<file path="src/rtl/tile_pkg.sv">
// Shared tile types and default geometry for the tile row generator.
package tile_pkg;

    typedef enum logic [1:0] {
        TILE_OUTLINE = 2'd0,
        TILE_SOLID   = 2'd1,
        TILE_BLANK   = 2'd2,
        TILE_DIAG    = 2'd3
    } tile_type_e;

    localparam int TILE_W_DEF = 60;
    localparam int TILE_H_DEF = 60;
    localparam int BORDER_DEF = 2;

endpackage

</file>
<file path="src/rtl/tile_row_shape.sv">
// Combinational row shaper: maps (tile type, row index) to one row of pixels.
// Rows at or beyond TILE_H come out all zero.
module tile_row_shape
    import tile_pkg::*;
#(
    parameter int TILE_W = TILE_W_DEF,
    parameter int TILE_H = TILE_H_DEF,
    parameter int BORDER = BORDER_DEF
) (
    input  tile_type_e                  type_i,
    input  logic [$clog2(TILE_H+1)-1:0] yline_i,
    output logic [TILE_W-1:0]           row_o
);

    localparam int YW = $clog2(TILE_H+1);
    // Wide enough to hold y*TILE_W for any legal row without truncation.
    localparam int PW = $clog2(TILE_H) + $clog2(TILE_W) + 1;

    logic [PW-1:0] prod;
    logic [PW-1:0] col;
    logic          in_range;
    logic          edge_row;

    always_comb begin
        prod     = PW'(yline_i) * PW'(TILE_W);
        col      = prod / PW'(TILE_H);
        in_range = (yline_i < YW'(TILE_H));
        edge_row = (yline_i < YW'(BORDER)) || (yline_i >= YW'(TILE_H - BORDER));
        row_o    = '0;
        if (in_range) begin
            case (type_i)
                TILE_OUTLINE: begin
                    for (int i = 0; i < TILE_W; i++) begin
                        row_o[i] = edge_row || (i < BORDER) || (i >= TILE_W - BORDER);
                    end
                end
                TILE_SOLID: row_o = '1;
                TILE_BLANK: row_o = '0;
                TILE_DIAG: begin
                    // col counts from the left, so bit index is TILE_W-1-col.
                    for (int i = 0; i < TILE_W; i++) begin
                        row_o[i] = (col == PW'(TILE_W - 1 - i));
                    end
                end
                default: row_o = '0;
            endcase
        end
    end

endmodule

</file>
<file path="src/rtl/tile_row_gen.sv">
// Tile row generator: one-stage valid/ready register around the row shaper.
// Optional TILE_ROW_GEN_MIRROR_EN adds in_mirror to bit-reverse produced rows.
module tile_row_gen
    import tile_pkg::*;
#(
    parameter int TILE_W = TILE_W_DEF,
    parameter int TILE_H = TILE_H_DEF,
    parameter int BORDER = BORDER_DEF
) (
    input  logic                        clk,
    input  logic                        rst,
    input  logic                        in_valid,
    output logic                        in_ready,
    input  logic [1:0]                  in_type,
    input  logic [$clog2(TILE_H+1)-1:0] in_yline,
`ifdef TILE_ROW_GEN_MIRROR_EN
    input  logic                        in_mirror,
`endif
    output logic                        out_valid,
    input  logic                        out_ready,
    output logic [TILE_W-1:0]           out_bitmap,
    output logic                        err_oob
);

    localparam int YW = $clog2(TILE_H+1);

    logic              valid_q, valid_d;
    logic [TILE_W-1:0] bitmap_q, bitmap_d;
    logic              err_q, err_d;
    logic [TILE_W-1:0] row_shaped;
    logic [TILE_W-1:0] row_final;
    logic              accept;

    tile_row_shape #(
        .TILE_W (TILE_W),
        .TILE_H (TILE_H),
        .BORDER (BORDER)
    ) u_shape (
        .type_i  (tile_type_e'(in_type)),
        .yline_i (in_yline),
        .row_o   (row_shaped)
    );

    always_comb begin
        row_final = row_shaped;
`ifdef TILE_ROW_GEN_MIRROR_EN
        if (in_mirror) begin
            for (int i = 0; i < TILE_W; i++) begin
                row_final[i] = row_shaped[TILE_W-1-i];
            end
        end
`endif
    end

    // Ready is forced low during reset so nothing is taken before the flush.
    assign in_ready = !rst && (!valid_q || out_ready);
    assign accept   = in_valid && in_ready;

    always_comb begin
        valid_d  = valid_q;
        bitmap_d = bitmap_q;
        err_d    = err_q;
        if (accept) begin
            valid_d  = 1'b1;
            bitmap_d = row_final;
            if (in_yline >= YW'(TILE_H)) begin
                err_d = 1'b1;
            end
        end else if (out_ready) begin
            valid_d = 1'b0;
        end
    end

    always_ff @(posedge clk) begin
        if (rst) begin
            valid_q  <= 1'b0;
            bitmap_q <= '0;
            err_q    <= 1'b0;
        end else begin
            valid_q  <= valid_d;
            bitmap_q <= bitmap_d;
            err_q    <= err_d;
        end
    end

    assign out_valid  = valid_q;
    assign out_bitmap = bitmap_q;
    assign err_oob    = err_q;

endmodule
</file>
<file path="config.mk">
export PLATFORM = asap7
export DESIGN_NAME = tile_row_gen
export DESIGN_NICKNAME = d
export VERILOG_FILES = /design/src/rtl/tile_pkg.sv /design/src/rtl/tile_row_shape.sv /design/src/rtl/tile_row_gen.sv
export SDC_FILE = /design/constraint.sdc
export NUM_CORES = 1
export LEC_CHECK = 0
export BUFFER_PORTS_ARGS = -buffer_cell BUFx2_ASAP7_75t_R
export CAP_MARGIN = 15
export CORE_ASPECT_RATIO = 1.75
export CORE_MARGIN = 2
export CORE_UTILIZATION = 52
export CORNER = WC
export DETAILED_ROUTE_END_ITERATION = 10
export PLACE_DENSITY = 0.78
export SYNTH_ARGS = -nofsm -noshare
export SYNTH_HDL_FRONTEND = slang
export SYNTH_SLANG_ARGS = --single-unit
</file>
<file path="constraint.sdc">
# times in ps, capacitances in fF
create_clock -name clk -period 330 [get_ports clk]
set_clock_uncertainty 5 [all_clocks]
set_input_delay 0 -clock clk [delete_from_list [all_inputs] [get_ports clk]]
set_output_delay 0 -clock clk [all_outputs]
set_load 0.5 [all_outputs]
</file>
==> impl_metrics.toml, run 1 <==
[setup_path]
crit_arrival_ps = 422
worst-path-buf-inv = 2
crit_family = "compound AO/OA/AOI/OAI gates"
slowest_delay_ps = 88
crit_chain = "BUFx2 > OA211x2 > BUFx12f > OAI22x1 > OA211x2"
critPathRequiredTime_ps = 395
regToRegSetupSlack_ps = -27
slowest_stage = "DFFHQNx1"
cpMostUsedCell = "OA211x2"
r2r-end = "out_bitmap[2]"
start_kind = "register"
end_kind = "register"
reg2reg_depth = 5
worstPathMaxFanout = 31
critical_path_class = "register to register"
r2r_start = "out_valid"

[global_routing]
grt_pass1_vias = 3960
grt_pass1_wl_um = 2081
grt_start_max_net_pins = 50
grt_util_all_layers_pct = 7.289
grt_overflow_total = 0

[floorplan]
die_width_um = 12.11
top_level_ports = 75
die-height_um = 18.20
fp.dieArea_sq_um = 220.4
core-area_sq_um = 110.8
start_util_pct = 54.07
rows = 51

[placed_design]
place_hpwl_um = 946.7
place.gp.congestion = 0.5514
dpl.cell_count = 564
port_buffers = 74

[timing]
slew_headroom_pct = 30.92
post-route-period-util_pct = 108.2
post-route-min-period_ps = 357.1
worst_pin_slew_ps = 221.0
setup_slack_ps = -27.12
final_hold_viol_count = 0
setup_viol = 61
rsz0062_at_grt = "true"
hold_ws_ps = 7.305
fmax_mhz = 2800
drv_slew = 0

[clock_network]
cts.clk_slew.worst_paths_ps = 30
htreeDepth = 3
cts_sinks = 62
cts_tree = "done"
clock_latency_ps = 89
cts_buffer_depth = 2
cts_root_buf = "BUFx4"
cts_buffers = 9

[power_and_ir_drop]
leakage_nw = 910.5
p_total_mw = 0.3906
power_density_mw_per_mm2 = 6109
ir_drop_mv = 2.146

[synth]
netlist_area_sq_um = 59.91
synth_warnings = 1
synth_ff_type = "DFFHQNx1"
syn_nets = 467
synth_top_area_share_pct = 30.18
synth_area_leaders = "DFFHQNx1, OAI21x1, OA211x2"
seq_area_frac_synth_pct = 30.18
syn_inst = 455
syn-mean-instance-area_sq_um = 0.1317
synth_seq_cells = 62
synth_area_leader_cell = "DFFHQNx1"
synth_cell_types = 29
ys_async_sr_fraction_pct = 0

[min_path]
hold_path_depth = 5
hold_class = "input pin to register"
hold-path-endpoint = "out_bitmap[58]"
hp-start = "in_type[1]"

[final_layout]
antenna_cells = 0
layout.nets = 509
area_growth_pct = 6.717
stdcell_count = 604
drive_gt1_share_pct = 43.63

[routing]
vias = 4237
drtIter0Drc = 112
vias_per_cell = 7.015
wl_um = 1325
ant_nets = 0
drt-wirelength-per-cell_um = 2.194
first_pass_iters = 4
drc = 0

[run]
cap_violations = 0

[status]
violations = "negative setup slack"
outcome = "finished, violations left"
[layout make-up]
cell class / instances / area [sq um]
tap: 102 / 2.974
multi-input combinational: 232 / 27.40
clock buffer: 14 / 1.545
clock inverter: 2 / 0.1458
fill: 591 / 46.86
sequential: 62 / 18.08
timing repair buffer: 120 / 10.61
inverter: 72 / 3.178
[Yosys cell counts (7+ instances only)]
library cell and n:
AO32x1 10, AOI211x1 9, BUFx12f 10, BUFx2 20
BUFx3 24, BUFx6f 35, DFFHQNx1 62, INVx1 70
NAND2x1 7, OA211x2 48, OA21x2 13, OAI21x1 49
OAI22x1 31, OR2x2 7, OR3x1 7, OR4x1 10
[cells by family (layout without fill, tap and decap cells)]
logic type / Yosys count / count (layout) / synth area share [%]
compound gates: 182 / 182 / 37.62
buf+inv: 161 / 208 / 24.14
flops: 62 / 62 / 30.18
simple gates: 50 / 50 / 8.055
[worst register-to-register path: stages (launching register included)]
cell and delay, ps:
DFFHQNx1 88, BUFx2 40, OA211x2 70, BUFx12f 48, OAI22x1 42, OA211x2 45
[flip-flops by register name, summed over array words and instances, names as in the netlist]
name        cells
out_bitmap     60
err_oob         1
out_valid       1
[metal layers]
metal / wire length, um / vias to the layer above / track usage (%)
M1: - / 1646 / -
M2: 437 / 2247 / 14.27
M7: 0 / - / 0
M6: 0 / 0 / 0
M3: 676 / 288 / 15.17
M5: 73 / 0 / 3.137
M4: 138 / 56 / 2.840
[worst max path at each step]
stage,depth (start not counted),startpoint,to
final,5,out_valid,out_bitmap[2]
after floorplan,6,out_valid,out_bitmap[52]
after detailed placement,5,out_valid,out_bitmap[51]
after global placement,5,out_valid,out_bitmap[34]
after global routing,5,out_valid,out_bitmap[57]
after CTS,5,out_valid,out_bitmap[57]
[power by group]
part	switching, mW	leakage [nW]	internal [mW]
Sequential	0.00449	159	0.182
Combinational	0.0418	723	0.0335
Clock	0.0629	27.8	0.0652
[cell usage in the layout (no fill, tap or decap), types with 4 or more instances in the layout]
cell type	n
AND4x1	5
AO21x1	5
AO22x1	4
AO32x1	10
AOI211x1	9
AOI21x1	6
BUFx12f	5
BUFx2	99
BUFx3	7
BUFx4	9
BUFx4f	6
BUFx6f	6
DFFHQNx1	62
INVx1	70
NAND2x1	7
OA211x2	48
OA21x2	13
OA22x2	6
OAI21x1	49
OAI22x1	31
OR2x2	7
OR3x1	6
OR4x1	9
OR5x1	5
[repair_timing]
item                                   4_1_cts  5_1_grt
gates cloned                                 6        0
setup buffers                                7        0
endpoints found under the hold margin        9        1
resized for setup                           35        2
pin swaps                                    2        2
setup endpoints to repair                   59       62
hold buffers                                10        1
[metrics by stage]
stage          utilization (%)  setup slack, ps  area, sq um  setup TNS [ps]
2_1_floorplan                -           -38.37        60.08           -1648
3_3_place_gp             53.32           -23.96        59.08           -1083
3_5_place_dp             53.32           -33.19        59.08           -1541
4_1_cts                  57.48           -21.84        63.69           -1174
5_1_grt                  57.71           -32.72        63.93           -1754
6_report                 57.71           -27.12        63.93           -1358
(Power assumes the default switching activity.)
==> run 2: changes to the inputs <==
BUFFER_PORTS_ARGS = -buffer_cell BUFx4_ASAP7_75t_R   (was -buffer_cell BUFx2_ASAP7_75t_R)
HOLD_SLACK_MARGIN = 3.0   (was unset)
==> impl_metrics.toml, run 2 (synthesis gave the netlist of run 1 again) <==
[status]
outcome = "finished, violations left"
violations = "negative setup slack"

[clock_network]
htreeDepth = 3
clock_latency_ps = 90
cts_sinks = 62
cts_buffers = 9
cts_buffer_depth = 2
cts.clk_slew.worst_paths_ps = 32
cts_root_buf = "BUFx4"
cts_tree = "done"

[floorplan]
die-height_um = 18.20
die_width_um = 12.11
rows = 51
top_level_ports = 75
start_util_pct = 54.07
core-area_sq_um = 110.8
fp.dieArea_sq_um = 220.4

[final_layout]
final_area_sq_um = 65.61
antenna_cells = 0
largest_register_ffs = 60
area_growth_pct = 9.516
layout.nets = 503
final_common_cell = "BUFx4"
drive_gt1_share_pct = 42.94
final_cell_mix = "BUFx4, INVx1, DFFHQNx1, OAI21x1, OA211x2"
stdcell_count = 598

[global_routing]
grt_overflow_total = 0
busiest_layer = "M3"
use_m4_pct = 3.358
grt_util_all_layers_pct = 7.224
grt_pass1_wl_um = 2070
grt_use_m3_pct = 15.50
grt_pass1_vias = 3916
grt_start_max_net_pins = 50
grtUsagem2_pct = 14.02

[setup_path]
end_kind = "register"
start_kind = "register"
critical_path_class = "register to register"
crit_chain = "NOR2x1 > OR4x2 > BUFx12f > BUFx12f > OAI21x1 > OA211x2"
slowest_stage = "DFFHQNx1"
regToRegSetupSlack_ps = -28
critPathRequiredTime_ps = 394
worst-path-buf-inv = 2
r2r_start = "out_valid"
crit_family = "simple AND/OR/NAND/NOR gates"
reg2reg_depth = 6
r2r-end = "out_bitmap[4]"
crit_arrival_ps = 422
worstPathMaxFanout = 12
cpMostUsedCell = "BUFx12f"
slowest_delay_ps = 91

[routing]
drtIter0Drc = 157
wl_um = 1318
vias_per_cell = 7.140
vias = 4270
drt-wirelength-per-cell_um = 2.204
first_pass_iters = 4
ant_nets = 0
drc = 0

[timing]
setup_slack_ps = -27.57
fmax_mhz = 2797
drv_slew = 0
slew_headroom_pct = 29.66
post-route-period-util_pct = 108.4
setup_viol = 61
post-route-min-period_ps = 357.6
setup_tns_ps = -1326
worst_pin_slew_ps = 225.1
rsz0062_at_grt = "true"
final_hold_viol_count = 0

[power_and_ir_drop]
ir_drop_mv = 2.460
leakage_nw = 1016
power_density_mw_per_mm2 = 6020
p_total_mw = 0.3950

[min_path]
hold_class = "input pin to register"
hold_path_depth = 5
hp-start = "in_yline[2]"
hold-path-endpoint = "out_bitmap[0]"

[placed_design]
post_dp_cell_area_sq_um = 61.63
post-place-ws_ps = -21.69
place.gp.congestion = 0.5527
dpl.cell_count = 567
port_buffers = 74
place_hpwl_um = 947.5

[run]
cap_violations = 0
## run 2: how the worst max path moves through the flow
stage / start / end / slack, ps / cells after the start
floorplan: out_valid / out_bitmap[52] / -38 / 6
global placement: out_valid / out_bitmap[4] / -15 / 5
detailed placement: out_valid / out_bitmap[16] / -22 / 5
CTS: out_valid / out_bitmap[59] / -24 / 6
global route: out_valid / out_bitmap[16] / -35 / 6
finish: out_valid / out_bitmap[4] / -28 / 6
## run 2: worst reg2reg max path, delay by kind of cell (launching register included)
kind / cells / stage delay (ps)
flip-flops: 1 / 91
AND/OR/NAND/NOR: 2 / 103
AO/OA/AOI/OAI: 2 / 62
buffers and inverters: 2 / 75
## run 2: area by class of cell
cell class	instances	area [sq um]
clock buffer	14	1.545
clock inverter	2	0.1458
fill	572	45.18
inverter	72	3.178
multi-input combinational	232	27.40
sequential	62	18.08
tap	102	2.974
timing repair buffer	114	12.29
## run 2: layer usage
| layer | wire length [um] | vias up | part of all wire [%] |
|---|---|---|---|
| M7 | 0 | - | 0 |
| M6 | 0 | 0 | 0 |
| M5 | 45 | 0 | 3.4 |
| M4 | 141 | 47 | 11 |
| M3 | 688 | 291 | 52 |
| M2 | 442 | 2298 | 34 |
| M1 | - | 1634 | - |
## run 2: repair_timing
item,4_1_cts,5_1_grt
pin swaps,1,0
resized for setup,19,1
endpoints found under the setup margin,60,61
gates cloned,3,0
hold endpoints to repair,14,1
hold buffers,8,1
setup buffers,3,0
## run 2: metrics by stage
step / utilization (%) / hold slack, ps
after global placement: 55.63 / 52.83
after detailed placement: 55.63 / 53.20
final: 59.22 / 8.033
after global routing: 59.22 / 3.195
after floorplan: - / 12.17
after CTS: 59.14 / 4.229
## run 2: report_power, final
group          total (mW)  internal [mW]  switching (mW)
clock network       0.129         0.0652          0.0641
registers           0.186          0.182         0.00450
logic              0.0793         0.0368          0.0418
total               0.395          0.284           0.110
==> run 3: changes to the inputs <==
ABC_AREA = 1   (was unset)
CORE_MARGIN = 2.5   (was 2)
CORE_UTILIZATION = 51   (was 52)
==> impl_metrics.toml, run 3 <==
[synth]
synth_area_leaders = "DFFHQNx1, AOI21x1, OAI21x1"
ys_async_sr_fraction_pct = 0
seq_area_frac_synth_pct = 34.53
synth_xor_area_share_pct = 0
synth_top_area_share_pct = 34.53
synth_comb_area_leader = "compound AO/OA/AOI/OAI gates"
synth_common_cells = "INVx1, NAND2x1, DFFHQNx1"
synthSimpleGateAreaFrac_pct = 25.93
synth_warnings = 1
synth_seq_cells = 62
netlist_area_sq_um = 52.36
synth_area_leader_cell = "DFFHQNx1"
syn-mean-instance-area_sq_um = 0.1161
synth-compound-area-share_pct = 27.74
synth_cell_types = 20
syn_inst = 451
syn_nets = 463
yosysMostFrequentCell = "INVx1"
synth_ff_type = "DFFHQNx1"
yosys.area_share.adder_pct = 0

[clock_network]
htreeDepth = 3
cts.clk_slew.worst_paths_ps = 31
cts_buffer_depth = 2
clock_latency_ps = 89
cts_sinks = 62
cts_root_buf = "BUFx4"
cts_buffers = 9
cts_tree = "done"

[timing]
setup_viol = 0
fmax_mhz = 3056
drv_slew = 0
slew_headroom_pct = 20.30
rsz0062_at_grt = "true"
final_hold_viol_count = 0
post-route-period-util_pct = 99.17
post-route-min-period_ps = 327.2
setup_tns_ps = 0
worst_pin_slew_ps = 255.1

[placed_design]
place.gp.congestion = 0.5436
port_buffers = 74
post_dp_cell_area_sq_um = 62.55
place_hpwl_um = 902.1
dpl.cell_count = 613

[global_routing]
grt_start_max_net_pins = 60
grt_pass1_vias = 3760
grt_overflow_total = 0
grt_util_all_layers_pct = 6.013
grt_pass1_wl_um = 1820

[floorplan]
core-area_sq_um = 98.68
rows = 48
die-height_um = 18.40
die_width_um = 12.66
top_level_ports = 75
start_util_pct = 53.06
fp.dieArea_sq_um = 233.0

[setup_path]
start_kind = "register"
crit_family = "buffers and inverters"
worstPathMaxFanout = 18
end_kind = "register"
slowest_delay_ps = 87
slowest_stage = "DFFHQNx1"
critPathRequiredTime_ps = 387
crit_arrival_ps = 384
critical_path_class = "register to register"
worst-path-buf-inv = 3
crit_chain = "OAI21x1 > INVx3 > NAND2x2 > BUFx6f > BUFx12f > NAND2x1 > AOI21x1"

[final_layout]
area_growth_pct = 26.51
drive_gt1_share_pct = 26.94
final_util_pct = 67.12
final_area_sq_um = 66.24
layout.nets = 560
largest_register_ffs = 60
final_cell_mix = "BUFx4, INVx1, NAND2x1, DFFHQNx1, AOI21x1"
antenna_cells = 0
final_common_cell = "BUFx4"
stdcell_count = 649

[power_and_ir_drop]
leakage_nw = 909.8
power_density_mw_per_mm2 = 6014
ir_drop_mv = 1.991

[routing]
wl_um = 1140
drt-wirelength-per-cell_um = 1.757
vias = 3762
ant_nets = 0
vias_per_cell = 5.797
drtIter0Drc = 68
first_pass_iters = 3
drc = 0

[status]
outcome = "finished clean"

[min_path]
hold_class = "input pin to register"

[run]
cap_violations = 0
## run 3: timing repair
action	4_1_cts	5_1_grt
cloned	0	2
resized for setup	6	6
hold buffers	10	0
pin swaps	0	2
hold endpoints to repair	16	0
endpoints found under the setup margin	46	58
setup buffers	1	7
## run 3: worst register-to-register path, stage by stage, from the launching register on
cell and delay [ps]:
DFFHQNx1 87, OAI21x1 30, INVx3 18, NAND2x2 35, BUFx6f 42, BUFx12f 35
NAND2x1 30, AOI21x1 19
## run 3: cells by family after synthesis
family,count (synthesis)
and+or+nand+nor,153
buffers and inverters,110
DFF,62
AOI/OAI and AO/OA,126
## run 3: final cells by class
class                           instances  area, sq um
Multi-Input combinational cell        280        28.24
Fill cell                             549        32.44
Inverter                               77        3.441
Sequential cell                        62        18.08
Timing Repair Buffer                  118        11.84
Clock buffer                           14        1.691
Tap cell                               96        2.799
Clock inverter                          2       0.1458
## run 3: metal layers
| layer | wire length, um | up-vias | GRT usage, % |
|---|---|---|---|
| M1 | - | 1592 | - |
| M5 | 43 | 0 | 2.018 |
| M2 | 353 | 1953 | 10.25 |
| M6 | 0 | 0 | 0 |
| M3 | 625 | 166 | 13.41 |
| M4 | 118 | 51 | 3.373 |
| M7 | 0 | - | 0 |
## run 3: worst paths after layout
path	cells after the start	endpoint	from	slack (ps)
worst max-delay path	7	out_bitmap[56]	out_valid	3
worst min-delay path	5	out_valid	out_ready	9
worst max register to register	7	out_bitmap[56]	out_valid	3
worst min register to register	3	out_bitmap[6]	out_bitmap[6]	98
## run 3: through the flow
step / setup slack [ps] / hold slack (ps) / total power [mW]
after floorplan: 1.545 / 12.24 / 0.2435
after global placement: -0.6801 / 47.20 / 0.2637
after detailed placement: -7.285 / 47.72 / 0.2645
after CTS: -4.183 / 4.039 / 0.3989
after global routing: -8.622 / 3.513 / 0.4107
final: 2.751 / 9.424 / 0.3984
## run 3: where the power goes
group / switching [mW] / internal [mW] / leakage [nW] / total (mW)
combinational: 0.0443 / 0.0315 / 718 / 0.0765
clock: 0.0615 / 0.0751 / 31.6 / 0.137
sequential: 0.00165 / 0.183 / 160 / 0.185
